## config.mk

```make
export PLATFORM = ihp-sg13g2
export DESIGN_NAME = wbm_uart
export DESIGN_NICKNAME = d
export VERILOG_FILES = /design/src/rtl/wbm_uart_pkg.sv /design/src/rtl/wbm_uart_rxd.sv /design/src/rtl/wbm_uart.sv
export SDC_FILE = /design/constraint.sdc
export NUM_CORES = 1
export LEC_CHECK = 0
export BUFFER_PORTS_ARGS = -buffer_cell sg13g2_buf_4
export CORE_MARGIN = 18
export CORE_UTILIZATION = 37
export DETAILED_ROUTE_END_ITERATION = 7
export GPL_TIMING_DRIVEN = 0
export HOLD_SLACK_MARGIN = 0.15
export SYNTH_ARGS = -nofsm -noshare
export SYNTH_HDL_FRONTEND = slang
export SYNTH_SLANG_ARGS = --single-unit
```

## constraint.sdc

```tcl
create_clock -name wb_clk_i -period 1.5 [get_ports wb_clk_i]
set_clock_uncertainty 0.2 [all_clocks]
set_input_delay 0.45 -clock wb_clk_i [delete_from_list [all_inputs] [get_ports wb_clk_i]]
set_output_delay 0.45 -clock wb_clk_i [all_outputs]
set_load 0.01 [all_outputs]
```

## src/rtl/wbm_uart_pkg.sv

```systemverilog
// Shared definitions for the UART-to-Wishbone bridge: command fields, status codes, states.
package wbm_uart_pkg;

  typedef enum logic [2:0] {
    ST_IDLE,
    ST_RX_DATA,
    ST_WB_REQ,
    ST_WB_WAIT,
    ST_TX_STATUS,
    ST_TX_DATA
  } state_e;

  typedef enum logic [2:0] {
    RX_IDLE,
    RX_START,
    RX_DATA,
    RX_STOP,
    RX_BREAK
  } rx_state_e;

  localparam int CMD_WE_BIT  = 7;
  localparam int CMD_RSV_MSB = 6;
  localparam int CMD_RSV_LSB = 4;
  localparam int CMD_ADR_MSB = 3;
  localparam int CMD_ADR_LSB = 0;

  localparam logic [7:0] STATUS_OK      = 8'h00;
  localparam logic [7:0] STATUS_TIMEOUT = 8'hFF;

  // Clocks per UART bit, never below 1 so degenerate parameters still elaborate.
  function automatic int ticks_per_baud(input int clk_hz, input int baud_hz);
    int t;
    t = (baud_hz > 0) ? clk_hz / baud_hz : 0;
    return (t < 1) ? 1 : t;
  endfunction

endpackage

```

## src/rtl/wbm_uart_rxd.sv

```systemverilog
// 8N1 UART receiver: start-bit recheck at half bit, mid-bit sampling, byte strobe / framing error.
module wbm_uart_rxd
  import wbm_uart_pkg::*;
#(
  parameter int TICKS = 4
) (
  input  logic       clk_i,
  input  logic       rst_i,
  input  logic       rx_i,
  output logic [7:0] data_o,
  output logic       valid_o,
  output logic       frame_err_o
);

  localparam int HALF = (TICKS / 2 < 1) ? 1 : TICKS / 2;
  localparam int CW   = (TICKS < 2) ? 1 : $clog2(TICKS);

  logic [1:0]    sync_q;
  logic          rx_s;
  rx_state_e     st_q, st_d;
  logic [CW-1:0] tick_q, tick_d;
  logic [2:0]    bit_q, bit_d;
  logic [7:0]    sh_q, sh_d;
  logic          valid_q, valid_d;
  logic          ferr_q, ferr_d;

  assign rx_s = sync_q[1];

  always_ff @(posedge clk_i) begin
    if (rst_i) begin
      sync_q  <= 2'b11;
      st_q    <= RX_IDLE;
      tick_q  <= '0;
      bit_q   <= '0;
      sh_q    <= '0;
      valid_q <= 1'b0;
      ferr_q  <= 1'b0;
    end else begin
      sync_q  <= {sync_q[0], rx_i};
      st_q    <= st_d;
      tick_q  <= tick_d;
      bit_q   <= bit_d;
      sh_q    <= sh_d;
      valid_q <= valid_d;
      ferr_q  <= ferr_d;
    end
  end

  always_comb begin
    st_d    = st_q;
    tick_d  = tick_q;
    bit_d   = bit_q;
    sh_d    = sh_q;
    valid_d = 1'b0;
    ferr_d  = 1'b0;
    case (st_q)
      RX_IDLE: begin
        if (!rx_s) begin
          st_d   = RX_START;
          tick_d = CW'(HALF - 1);
        end
      end
      RX_START: begin
        if (tick_q == '0) begin
          if (!rx_s) begin
            st_d   = RX_DATA;
            tick_d = CW'(TICKS - 1);
            bit_d  = '0;
          end else begin
            st_d = RX_IDLE;
          end
        end else begin
          tick_d = tick_q - CW'(1);
        end
      end
      RX_DATA: begin
        if (tick_q == '0) begin
          sh_d   = {rx_s, sh_q[7:1]};
          tick_d = CW'(TICKS - 1);
          if (bit_q == 3'd7) st_d = RX_STOP;
          else               bit_d = bit_q + 3'd1;
        end else begin
          tick_d = tick_q - CW'(1);
        end
      end
      RX_STOP: begin
        if (tick_q == '0) begin
          if (rx_s) begin
            valid_d = 1'b1;
            st_d    = RX_IDLE;
          end else begin
            ferr_d = 1'b1;
            st_d   = RX_BREAK;
          end
        end else begin
          tick_d = tick_q - CW'(1);
        end
      end
      // A low stop bit must not be mistaken for the next start bit.
      RX_BREAK: if (rx_s) st_d = RX_IDLE;
      default: st_d = RX_IDLE;
    endcase
  end

  assign data_o      = sh_q;
  assign valid_o     = valid_q;
  assign frame_err_o = ferr_q;

endmodule

```

## src/rtl/wbm_uart.sv

```systemverilog
// UART command bridge to a Wishbone B4 pipelined master: 1 command byte (+4 write bytes) in,
// status byte (+4 read bytes) out.
module wbm_uart
  import wbm_uart_pkg::*;
#(
  parameter int WB_CLK_HZ = 0,
  parameter int OUTPUT_HZ = 9600,
  parameter int TIMEOUT   = 1024
) (
  input  logic        wb_clk_i,
  input  logic        wb_rst_i,
  output logic        wbm_cyc_o,
  output logic        wbm_stb_o,
  output logic        wbm_we_o,
  output logic [3:0]  wbm_adr_o,
  output logic [31:0] wbm_dat_o,
  input  logic [31:0] wbm_dat_i,
  input  logic        wbm_ack_i,
  input  logic        wbm_stall_i,
  input  logic        uart_rx,
  output logic        uart_tx
);

  localparam int TICKS = ticks_per_baud(WB_CLK_HZ, OUTPUT_HZ);
  localparam int TW    = (TICKS < 2) ? 1 : $clog2(TICKS);
  localparam int TOW   = (TIMEOUT < 2) ? 1 : $clog2(TIMEOUT);

  logic [7:0] rx_byte;
  logic       rx_valid;
  logic       unused_ferr;

  wbm_uart_rxd #(.TICKS(TICKS)) u_rxd (
    .clk_i      (wb_clk_i),
    .rst_i      (wb_rst_i),
    .rx_i       (uart_rx),
    .data_o     (rx_byte),
    .valid_o    (rx_valid),
    .frame_err_o(unused_ferr)
  );

  state_e         state_q, state_d;
  logic [1:0]     cnt_q, cnt_d;
  logic           cmd_we_q, cmd_we_d;
  logic [3:0]     cmd_adr_q, cmd_adr_d;
  logic           cyc_q, cyc_d, stb_q, stb_d, we_q, we_d;
  logic [3:0]     adr_q, adr_d;
  logic [31:0]    dat_q, dat_d, rdata_q, rdata_d;
  logic [TOW-1:0] to_q, to_d;
  logic           ok_q, ok_d;
  logic           go, fin_ok, fin_to;
  logic           tx_load, tx_done;
  logic [7:0]     tx_byte;

  logic           txbusy_q;
  logic [9:0]     txf_q;
  logic [3:0]     txb_q;
  logic [TW-1:0]  txt_q;

  always_ff @(posedge wb_clk_i) begin
    if (wb_rst_i) begin
      state_q   <= ST_IDLE;
      cnt_q     <= '0;
      cmd_we_q  <= 1'b0;
      cmd_adr_q <= '0;
      cyc_q     <= 1'b0;
      stb_q     <= 1'b0;
      we_q      <= 1'b0;
      adr_q     <= '0;
      dat_q     <= '0;
      rdata_q   <= '0;
      to_q      <= '0;
      ok_q      <= 1'b0;
    end else begin
      state_q   <= state_d;
      cnt_q     <= cnt_d;
      cmd_we_q  <= cmd_we_d;
      cmd_adr_q <= cmd_adr_d;
      cyc_q     <= cyc_d;
      stb_q     <= stb_d;
      we_q      <= we_d;
      adr_q     <= adr_d;
      dat_q     <= dat_d;
      rdata_q   <= rdata_d;
      to_q      <= to_d;
      ok_q      <= ok_d;
    end
  end

  always_comb begin
    state_d   = state_q;
    cnt_d     = cnt_q;
    cmd_we_d  = cmd_we_q;
    cmd_adr_d = cmd_adr_q;
    cyc_d     = cyc_q;
    stb_d     = stb_q;
    we_d      = we_q;
    adr_d     = adr_q;
    dat_d     = dat_q;
    rdata_d   = rdata_q;
    to_d      = to_q;
    ok_d      = ok_q;
    go        = 1'b0;
    fin_ok    = 1'b0;
    fin_to    = 1'b0;
    tx_load   = 1'b0;
    tx_byte   = STATUS_OK;
    case (state_q)
      ST_IDLE: begin
        if (rx_valid && rx_byte[CMD_RSV_MSB:CMD_RSV_LSB] == '0) begin
          cmd_we_d  = rx_byte[CMD_WE_BIT];
          cmd_adr_d = rx_byte[CMD_ADR_MSB:CMD_ADR_LSB];
          cnt_d     = '0;
          if (rx_byte[CMD_WE_BIT]) state_d = ST_RX_DATA;
          else                     go      = 1'b1;
        end
      end
      ST_RX_DATA: begin
        if (rx_valid) begin
          dat_d = {dat_q[23:0], rx_byte};
          cnt_d = cnt_q + 2'd1;
          if (cnt_q == 2'd3) go = 1'b1;
        end
      end
      ST_WB_REQ, ST_WB_WAIT: begin
        if (state_q == ST_WB_REQ && !wbm_stall_i) begin
          stb_d   = 1'b0;
          state_d = ST_WB_WAIT;
        end
        // An ack counts only once the strobe has been accepted.
        if ((state_q == ST_WB_WAIT || !wbm_stall_i) && wbm_ack_i) fin_ok = 1'b1;
        else if (to_q == '0)                                     fin_to = 1'b1;
        else                                                     to_d   = to_q - TOW'(1);
      end
      ST_TX_STATUS: begin
        if (tx_done) begin
          if (ok_q && !cmd_we_q) begin
            tx_load = 1'b1;
            tx_byte = rdata_q[31:24];
            rdata_d = {rdata_q[23:0], 8'h00};
            cnt_d   = 2'd3;
            state_d = ST_TX_DATA;
          end else begin
            state_d = ST_IDLE;
          end
        end
      end
      ST_TX_DATA: begin
        if (tx_done) begin
          if (cnt_q == '0) begin
            state_d = ST_IDLE;
          end else begin
            tx_load = 1'b1;
            tx_byte = rdata_q[31:24];
            rdata_d = {rdata_q[23:0], 8'h00};
            cnt_d   = cnt_q - 2'd1;
          end
        end
      end
      default: state_d = ST_IDLE;
    endcase

    if (go) begin
      state_d = ST_WB_REQ;
      cyc_d   = 1'b1;
      stb_d   = 1'b1;
      we_d    = cmd_we_d;
      adr_d   = cmd_adr_d;
      to_d    = TOW'(TIMEOUT - 1);
    end
    if (fin_ok || fin_to) begin
      state_d = ST_TX_STATUS;
      cyc_d   = 1'b0;
      stb_d   = 1'b0;
      we_d    = 1'b0;
      ok_d    = fin_ok;
      if (fin_ok && !cmd_we_q) rdata_d = wbm_dat_i;
      tx_load = 1'b1;
      tx_byte = fin_ok ? STATUS_OK : STATUS_TIMEOUT;
    end
  end

  // Reloading on the last stop-bit clock keeps reply bytes back-to-back.
  assign tx_done = txbusy_q && txt_q == '0 && txb_q == '0;

  always_ff @(posedge wb_clk_i) begin
    if (wb_rst_i) begin
      txbusy_q <= 1'b0;
      txf_q    <= '1;
      txb_q    <= '0;
      txt_q    <= '0;
    end else if (tx_load) begin
      txbusy_q <= 1'b1;
      txf_q    <= {1'b1, tx_byte, 1'b0};
      txb_q    <= 4'd9;
      txt_q    <= TW'(TICKS - 1);
    end else if (txbusy_q) begin
      if (txt_q == '0) begin
        if (txb_q == '0) begin
          txbusy_q <= 1'b0;
        end else begin
          txf_q <= {1'b1, txf_q[9:1]};
          txb_q <= txb_q - 4'd1;
          txt_q <= TW'(TICKS - 1);
        end
      end else begin
        txt_q <= txt_q - TW'(1);
      end
    end
  end

  assign uart_tx   = txbusy_q ? txf_q[0] : 1'b1;
  assign wbm_cyc_o = cyc_q;
  assign wbm_stb_o = stb_q;
  assign wbm_we_o  = we_q;
  assign wbm_adr_o = adr_q;
  assign wbm_dat_o = dat_q;

endmodule

```

==> summary.md, run 1 <==
| Metric | Value |
|---|---|
| Leak | slightly above 900 nW |
| DR pass1 iterations | 5 |
| Slowest cell delay on critical path | 0.20 ns |
| Worst-Margin Slew | around 0.38 ns |
| DRC errors left | 0 |
| Yosys top cell area share | 52.5% |
| Worst path cell trace | buf_1, nand2b_2, buf_2, and2_1, buf_8, a22oi_1, and3_1, buf_8, mux2_1 |
| Number of global-route vias before repair | 6569 |
| Sequential Power Share | 48.6% |
| Post-route insts no fill | 1154 |
| Synth area leader | dfrbpq_1 |
| Finished Cell Area | 18500 µm² |
| R2R Path Start | state_q[0] |
| Fill count | about 1500 |
| Metal3 Use GR | 12.9% |
| Die area | ~45000 µm² |
| CP endpoint kind | flip-flop |
| Detailed Route WL | 28500 µm |
| Initial core utilization | 37.6% |
| Max clock buf depth | 3 |
| Worst Path Arrival | 1.67 ns |
| Clk Latency, worst-skew pair | approximately 0.37 ns |
| Yosys reg bits | 123 |
| Antenna violations before repair | 0 |
| First-pass GRT wire length | 43300 µm |
| CTS root buf | buf_8 |
| I/O Pins | 77 |
| Prevailing post-synth register cell | dfrbpq_1 |
| Final Hold Violating Endpoints | 0 |
| RR Endpoint | txf_q[7] |
| Mux share of post-synthesis cell area | 2.37% |
| Synth unique cells | 31 |
| Worst setup SP type | flip-flop |
| Worst Reg-to-Reg Cells | 9 |
| Placed Area | 13900 µm² |
| Slew Viols, Final | 0 |
| Area delta synth->final | 61.0% |
| Share of layout cells above drive strength 1 | a little under a quarter |
| CP Max Fanout | 8 |
| Diodes inserted | 0 |
| Switching Fraction | ~15% |
| N_taps | 0 |
| Psw | 1.39 mW |
| DRT iter0 DRCs | between 300 and 400 |
| Seq/Total Area, Yosys | 52.5% |
| Area contributors post-synth | dfrbpq_1 (53%), nand2_1 (6.8%), a21oi_1 (6.2%) |
| Nets | roughly 1200 |
| CTS buffer count | 49 |
| Largest net degree at the start of global routing | 17 |
| FP Rows | 46 |
| Compound-Gate Fraction of Synth Area | about 11% |
| CTS Sinks | 123 |
| Die Ht | 212 µm |
| Via count | ~6400 |
| Fmax achieved | 0.617 GHz |
| Cell area after synthesis | about 11000 µm² |
| Crit. Startpoint | state_q[0] |
| Setup CP Type | reg2reg |
| Post-DR wirelength/cell | 24.7 µm |
| Metal2 Use GR | 21.5% |
| Flop-to-flop setup slack | -0.12 ns |
| Die Wd | 212 µm |
| Place WS | -0.618 ns |
| Minimum clock period | roughly 1.6 ns |
| Logic pwr share | approximately 2.6% |
| Synth Area per Inst | 16.2 µm² |
| Gr usage total | 8.40% |
| Clock transition at the registers of the reported paths | ~0.020 ns |
| Simple-Gate Fraction of Synth Area | a little over a quarter |
| HP Class | reg2reg |
| IR drop worst, VDD | ~13000 µV |
| Main combinational cell family by area after synthesis | simple AND/OR/NAND/NOR gates |
| Power per cell area | about 490 nW/µm² |
| IO Port Bufs | 75 |
| Depth of the CTS H-tree | 5 |
| RSZ-0062 raised after global routing | yes |
| XOR/XNOR share of the synthesized area | 0.633% |
| Critical Path RT | approximately 1.6 ns |
| Hold Path Stages | 2 |
| DPL Wire Length | 18300 µm |
| Final worst slack | -0.121 ns |
| Failing checks | fanout limit, setup timing |
| CTS tree | done |
| Slowest-stage cell, CP | dfrbpq_2 |
| GRT overflow | 0 |
| Via/cell ratio | approximately 5.5 |
| Rel. slew slack | between 80 and 90% |
| Placed cells | about 950 |
| Max-cap viol count | 0 |
| Final Cycle Share | 108% |
| Synthesized instance count | 709 |
| Final Setup Violations | 22 |
| Power Internal | 7.69 mW |
| Max-fanout violation count | 1 |
| Status | finished, violations left |
| CP most frequent cell | buf_8 |
| Clock share of power | 48.9% |
| Synth warn | 1 |
| Routability cong. | 0.458 |
| Placeable Area | 30500 µm² |
| GR Util Metal4 | 0.138% |
| Final antenna-violating net count | 0 |
| Setup TNS | -1.12 ns |
| GRT busiest layer | Metal2 |
| Setup crit end | txf_q[7] |
==> state kept, by name, indices dropped and copies added (netlist names), 2 cells and up <==
signal        flops
to_q             10
rdata_q          32
cnt_q             2
u_rxd.st_q        3
wbm_adr_o         4
cmd_adr_q         4
u_rxd.data_o      8
u_rxd.sync_q      2
u_rxd.bit_q       3
state_q           3
txb_q             4
wbm_dat_o        32
txf_q             9
==> how the worst min path moves through the flow <==
| stage | start | endpoint | slack (ns) |
|---|---|---|---|
| after global placement | u_rxd.sync_q[0] | u_rxd.sync_q[1] | 0.07 |
| after CTS | cmd_we_q | cmd_we_q | 0.15 |
| after detailed placement | u_rxd.sync_q[0] | u_rxd.sync_q[1] | 0.07 |
| final | wbm_dat_o[13] | wbm_dat_o[21] | 0.13 |
| after global routing | wbm_dat_o[15] | wbm_dat_o[23] | 0.16 |
| after floorplan | u_rxd.sync_q[1] | u_rxd.st_q[2] | 0.06 |
==> cell type report <==
class                      instances  area (µm²)  share of cell area (%)
sequential                       123        6040                    32.7
multi-input combinational        499        5050                    27.4
timing repair buffer             279        4070                    22.1
clock buffer                      49        1500                    8.15
tie                              123         893                    4.83
buffer                            55         758                    4.11
inverter                          21         114                   0.619
clock inverter                     5        27.2                   0.147
==> synth_stat cells (9+ instances only) <==
cell type and n:
dfrbpq_1 123, o21ai_1 37, buf_1 44, a21oi_1 78
nor3_1 45, nor2b_1 9, a221oi_1 10, or4_1 10
and3_1 37, inv_1 21, mux2_1 15, nand2_1 107
buf_2 15, nor2_1 52, nand3_1 43
==> placed cells by master, fill, tap and decap left out, types with 13 or more instances in the layout <==
| cell | Yosys | layout |
|---|---|---|
| tiehi | 1 | 123 |
| dfrbpq_1 | 123 | 115 |
| nand2_1 | 107 | 103 |
| dlygate4sd3_1 | 0 | 102 |
| buf_4 | 4 | 89 |
| a21oi_1 | 78 | 78 |
| buf_1 | 44 | 74 |
| buf_8 | 2 | 62 |
| nand3_1 | 43 | 43 |
| nor2_1 | 52 | 39 |
| and3_1 | 37 | 37 |
| o21ai_1 | 37 | 37 |
| buf_2 | 15 | 32 |
| inv_1 | 21 | 26 |
| nor3_2 | 0 | 26 |
| buf_16 | 0 | 24 |
| nor3_1 | 45 | 19 |
| mux2_1 | 15 | 15 |
| nor2_2 | 0 | 13 |
==> cells by family after synthesis <==
family          after synthesis
simple gates                347
compound gates              132
flops                       123
buf+inv                      86
mux                          15
xor+xnor                      5
other cells                   1
==> repair_timing <==
item / in CTS / in global routing
cloned: 0 / 0
resized for setup: 110 / 72
hold buffers: 102 / 0
pin swaps: 52 / 36
endpoints found under the hold margin: 90 / 0
endpoints found under the setup margin: 89 / 107
setup buffers: 36 / 20
==> critical path: cells and delay by family (launching register included) <==
kind / cells / cell delay (ns)
muxes: 1 / 0.17
buffers and inverters: 4 / 0.34
AOI/OAI and AO/OA: 1 / 0.20
DFF: 1 / 0.20
and+or+nand+nor: 3 / 0.40
==> through the flow <==
stage	hold slack, ns	util (%)	power [mW]
after floorplan	0.0597	-	4.51
after global placement	0.0684	44.3	4.59
after detailed placement	0.0697	45.4	4.60
after CTS	0.151	58.8	9.10
after global routing	0.156	60.4	9.32
final	0.135	60.4	9.08
==> per-layer routing <==
layer   part of all wire (%)  routed length, µm
Metal5                 0.063                 18
Metal4                   3.8               1090
Metal3                    41              11800
Metal2                    55              15600
==> power by group through the flow <==
stage / Combinational (mW) / Sequential, mW / Clock (mW)
after floorplan: 0.0689 / 4.44 / 0
after global placement: 0.145 / 4.45 / 0
after detailed placement: 0.154 / 4.45 / 0
after CTS: 0.217 / 4.41 / 4.47
after global routing: 0.254 / 4.41 / 4.66
final: 0.233 / 4.41 / 4.44
Power figures use the tool's default switching activity.
==> run 2, diff against run 1 <==
CORE_UTILIZATION = 53   (was 37)
PLACE_DENSITY = 0.78   (was not set)
==> run 2 against run 1 <==
Net effect:
- the flow still finishes with violations (fanout limit, setup timing)
- clock power is 4% higher
- final cell count grew 2.0%
- via count rose by 27%
- sequential cell count did not move
- sequential power about the same
- clock-buffer cell count stayed put
- sequential share of layout area shrank 1.1 points
- critical path depth is 2 higher
- wire length rose by 53%
- global-route usage up 5.4 points
- utilization increased by 30 points
==> summary.md, run 2 (synthesis gave the netlist of run 1 again) <==
| Metric | Value |
|---|---|
| Status | finished, violations left |
| Failing checks | fanout limit, setup timing |
| Die Wd | 183 µm |
| Max-fanout violation count | 1 |
| Finished Cell Area | 19100 µm² |
| Place WS | -0.629 ns |
| Gr usage total | 13.8% |
| RSZ-0062 raised after global routing | yes |
| Max-cap viol count | 0 |
| Via/cell ratio | approximately 7 |
| HP Class | reg2reg |
| Clock transition at the registers of the reported paths | 0.03 ns |
| Worst path cell trace | buf_8, buf_16, buf_2, buf_8, nor2b_2, nand4_1, buf_2, buf_8, nand2_2, nor2_2, a21oi_1 |
| Setup CP Type | reg2reg |
| Metal3 wire length | 15400 µm |
| Final worst slack | -0.254 ns |
| Overall power | ~9.3 mW |
| CP Max Fanout | 7 |
| Critical Path RT | 1.53 ns |
| Area delta synth->final | 66.5% |
| CTS tree | done |
| Placed Area | 13900 µm² |
| Slew Viols, Final | 0 |
| Register Area | 6040 µm² |
| CP endpoint kind | flip-flop |
| Largest net degree at the start of global routing | 17 |
| Number of global-route vias before repair | a little over 7000 |
| GRT overflow | 0 |
| Power per cell area | 487 nW/µm² |
| DR pass1 iterations | 5 |
| Flop-to-flop setup slack | -0.25 ns |
| I/O Pins | 77 |
| Slowest cell delay on critical path | 0.21 ns |
| Die Ht | roughly 180 µm |
| Final antenna-violating net count | 0 |
| Post-layout util | between 90 and 100% |
| Final Hold Violating Endpoints | 0 |
| Rel. slew slack | 85.2% |
| Diodes inserted | 0 |
| Commonest non-fill, non-tap cell in the layout | tiehi |
| CTS Sinks | 123 |
| DRT iter0 DRCs | 1045 |
| First-pass GRT wire length | between 50000 and 60000 µm |
| Most frequent cells in the layout | tiehi (123), dfrbpq_1 (116), dlygate4sd3_1 (107) |
| Worst setup SP type | flip-flop |
| Worst-Margin Slew | 0.370 ns |
| Antenna violations before repair | 0 |
| Multi-input logic area | 5290 µm² |
| Detailed Route WL | 43600 µm |
| Hold_ws | 0.164 ns |
| Setup TNS | -12.39 ns |
| Leak | 370 nW |
| Fill count | about 450 |
| Clk Latency, worst-skew pair | 0.37 ns |
| DPL Wire Length | 18600 µm |
| IO Port Bufs | 75 |
| N_taps | 0 |
| Depth of the CTS H-tree | 5 |
| Share of layout cells above drive strength 1 | about 29% |
| Routability cong. | between 0.4 and 0.5 |
| Max clock buf depth | 3 |
| IR drop worst, VDD | 13700 µV |
| Final Setup Violations | between 90 and 100 |
| CP most frequent cell | buf_8 |
| Final Cycle Share | 117% |
| Via count | 8109 |
| Slowest-stage cell, CP | dfrbpq_2 |
| DRT Metal2 WL | 20400 µm |
| Placed cells | 953 |
| Hold Path Stages | 2 |
| Post-DR wirelength/cell | roughly 37 µm |
| CTS buffer count | 49 |
| FP Rows | 38 |
| CTS root buf | buf_8 |
| Post-route insts no fill | 1177 |
| Placeable Area | 21000 µm² |
| Worst Reg-to-Reg Cells | 11 |
| Nets | 1211 |
| Minimum clock period | 1.75 ns |
| Metal4 Wirelength | about 7700 µm |
| Initial core utilization | a little over half |
| Worst Path Arrival | 1.78 ns |
| Fmax achieved | 0.570 GHz |
| Die area | 33500 µm² |
| DRC errors left | 0 |
==> run 2: cell types whose count changed in the layout (fill, tap and decap cells not counted), sizes merged <==
cell and change:
buf +18, dlygate4sd3 +5
==> run 2: final cells by class <==
type | instances | share of cell area [%]
plain buffers | 56 | 4.28
clock buffers | 49 | 7.88
clock inverters | 5 | 0.143
inverters | 21 | 0.608
multi-input cells | 499 | 27.7
flip-flops and latches | 123 | 31.6
tie cells | 123 | 4.68
repair buffers | 301 | 23.1
==> run 2: repair_timing <==
item / CTS / global route
resized for setup: 95 / 171
setup buffers: 37 / 42
hold buffers: 107 / 0
cloned: 0 / 0
endpoints found under the hold margin: 87 / 0
pin swaps: 52 / 66
setup endpoints to repair: 92 / 109
==> run 2: worst max-delay path: cells and delay by family, from the launching register on <==
family | cells | cell delay (ns)
AOI/OAI and AO/OA | 1 | 0.11
and+or+nand+nor | 4 | 0.47
buffers and inverters | 6 | 0.62
DFF | 1 | 0.21
==> run 2: path summary, 6_finish.rpt <==
check	from	end
max	state_q[2]	to_q[1]
min	u_rxd.sync_q[1]	u_rxd.data_o[7]
max reg2reg	state_q[2]	to_q[1]
min reg2reg	u_rxd.sync_q[1]	u_rxd.data_o[7]
==> run 2: routing by layer <==
metal | up-vias | global-route usage [%] | share of wire [%]
Metal4 | 28 | 2.75 | 18
Metal2 | 3861 | 37.2 | 47
Metal3 | 867 | 17.8 | 35
Metal5 | - | 0 | 0.26
Metal1 | 3353 | - | -
==> run 2: power by group <==
group | switching (mW) | internal, mW | total, mW
Clock | 1.44 | 3.17 | 4.61
Combinational | 0.151 | 0.117 | 0.269
Sequential | 0.00143 | 4.41 | 4.41
==> run 3, diff against run 2 <==
CORE_ASPECT_RATIO = 1.4   (was not set)
==> run 3 against run 2 <==
Net effect:
- the flow still finishes with violations (fanout limit, setup timing)
- via count fell by 8.0%
- final area fell by 1.3%
- sequential cell count did not move
- maximum frequency rose by 4.4%
- highest routed layer unchanged
- sequential power barely moved
- register-to-register slack improved by 0.07 ns
- utilization fell by 1.4 points
==> summary.md, run 3 (synthesis gave the netlist of run 1 again) <==
| Metric | Value |
|---|---|
| Status | finished, violations left |
| Failing checks | fanout limit, setup timing |
| CTS root buf | buf_8 |
| CP endpoint kind | flip-flop |
| Number of global-route vias before repair | approximately 6700 |
| CP Max Fanout | 8 |
| FP Rows | between 40 and 50 |
| Power Internal | 7.69 mW |
| GRT overflow | 0 |
| Nets | approximately 1200 |
| Die Ht | 210 µm |
| Slew Viols, Final | 0 |
| Diodes inserted | 0 |
| Power per cell area | 489 nW/µm² |
| Register Area | 6040 µm² |
| Area delta synth->final | 64.2% |
| Placeable Area | 21100 µm² |
| Logic pwr share | 2.8% |
| Switching Fraction | between 15 and 20% |
| Die Wd | ~160 µm |
| Critical Path RT | 1.51 ns |
| Psw | 1.52 mW |
| N_taps | 0 |
| Leak | ~370 nW |
| CTS tree | done |
| R2R Path Start | state_q[0] |
| Place WS | -0.615 ns |
| CTS Sinks | 123 |
| Initial core utilization | 54.5% |
| CTS buffer count | ~50 |
| Detailed Route WL | about 37000 µm |
| Multi-input logic area | 5050 µm² |
| Die area | 33700 µm² |
| Flop-to-flop setup slack | -0.18 ns |
| Rel. slew slack | 84.4% |
| Via count | between 7000 and 8000 |
| Max clock buf depth | 3 |
| RSZ-0062 raised after global routing | yes |
| Gr usage total | about an eighth |
| Antenna violations before repair | 0 |
| Hold_ws | ~0.16 ns |
| Final antenna-violating net count | 0 |
| Via/cell ratio | around 6.4 |
| First-pass GRT wire length | 48100 µm |
| Final Hold Violating Endpoints | 0 |
| Hold path start | u_rxd.data_o[4] |
| Final Cycle Share | 112% |
| I/O Pins | 77 |
| Hold EP | u_rxd.data_o[4] |
| Largest net degree at the start of global routing | 17 |
| Worst-Margin Slew | 0.390 ns |
| IO Port Bufs | 75 |
| Post-layout util | 89.4% |
| Setup TNS | -4.27 ns |
| Clock share of power | 49.3% |
| DRC errors left | 0 |
| Final Setup Violations | 55 |
| Worst Path Arrival | 1.69 ns |
| IR drop worst, VDD | 10600 µV |
| DRT iter0 DRCs | 794 |
| DR pass1 iterations | 4 |
| DPL Wire Length | around 19000 µm |
| HP Class | reg2reg |
| Share of layout cells above drive strength 1 | 24.7% |
| Fmax achieved | ~0.60 GHz |
| Worst setup SP type | flip-flop |
| Final worst slack | -0.180 ns |
| Sequential Power Share | 47.9% |
| Setup CP Type | reg2reg |
| Depth of the CTS H-tree | 5 |
| Fill count | 527 |
| Most frequent cells in the layout | tiehi (123), dfrbpq_1 (115), nand2_1 (103) |
| Hold Path Stages | 2 |
| Routability cong. | about 0.53 |
| Commonest non-fill, non-tap cell in the layout | tiehi |
| Max-fanout violation count | 1 |
| Minimum clock period | 1.68 ns |
| Max-cap viol count | 0 |
| Clock transition at the registers of the reported paths | 0.02 ns |
| RR Endpoint | rdata_q[20] |
| Worst Reg-to-Reg Cells | 12 |
| Clk Latency, worst-skew pair | ~0.37 ns |
| Post-DR wirelength/cell | 31.9 µm |
run 3: critical path, cell delays in order, from the launching register on:
cell and delay (ns):
dfrbpq_2 0.22, buf_8 0.10, buf_16 0.07, o21ai_1 0.06, o21ai_1 0.07, buf_2 0.14
buf_8 0.09, buf_16 0.07, buf_8 0.07, buf_8 0.08, nand3_1 0.11, and3_1 0.11
nor3_1 0.12
run 3: repair_timing:
action | 4_1_cts | 5_1_grt
gates resized for setup | 97 | 127
setup buffers | 25 | 44
endpoints found under the setup margin | 95 | 100
hold endpoints to repair | 86 | 0
hold buffers | 102 | 0
pin swaps | 35 | 61
run 3: power groups by stage:
stage | registers, mW | logic [mW] | clock network, mW
after floorplan | 4.44 | 0.0689 | 0
after global placement | 4.45 | 0.141 | 0
after detailed placement | 4.45 | 0.155 | 0
after CTS | 4.41 | 0.216 | 4.44
after global routing | 4.41 | 0.272 | 4.69
final | 4.41 | 0.254 | 4.54
run 3: worst max-delay path by stage:
stage	depth (start not counted)	endpoint	slack, ns	start
after floorplan	7	txf_q[7]	-0.05	wbm_stall_i
after global placement	8	txf_q[5]	-0.26	wbm_stall_i
after detailed placement	12	rdata_q[24]	-0.61	wbm_stall_i
after CTS	10	rdata_q[27]	-0.07	state_q[1]
after global routing	12	rdata_q[20]	-0.21	state_q[0]
final	12	rdata_q[20]	-0.18	state_q[0]
run 3: routing by layer:
metal | up-vias | global-route usage (%) | share of wire [%] | wire, µm
Metal1 | 3334 | - | - | -
Metal2 | 3573 | 36.1 | 53 | 19600
Metal3 | 546 | 14.8 | 34 | 12700
Metal4 | 9 | 1.89 | 13 | 4640
Metal5 | - | 0 | 0.18 | 67
run 3: stage by stage:
step | total power [mW] | cell area, µm² | std cells
CTS | 9.07 | 17800 | 1131
finish | 9.21 | 18800 | 1160
floorplan | 4.51 | 12400 | 831
detailed placement | 4.60 | 13900 | 953
global route | 9.37 | 18800 | 1160
global placement | 4.59 | 13500 | 906
run 3: final cells by class:
class | instances | area share (%)
flip-flops and latches | 123 | 32.1
tie cells | 123 | 4.74
inverters | 21 | 0.616
clock inverters | 5 | 0.144
plain buffers | 53 | 4.12
repair buffers | 287 | 23.5
clock buffers | 49 | 7.98
multi-input cells | 499 | 26.8
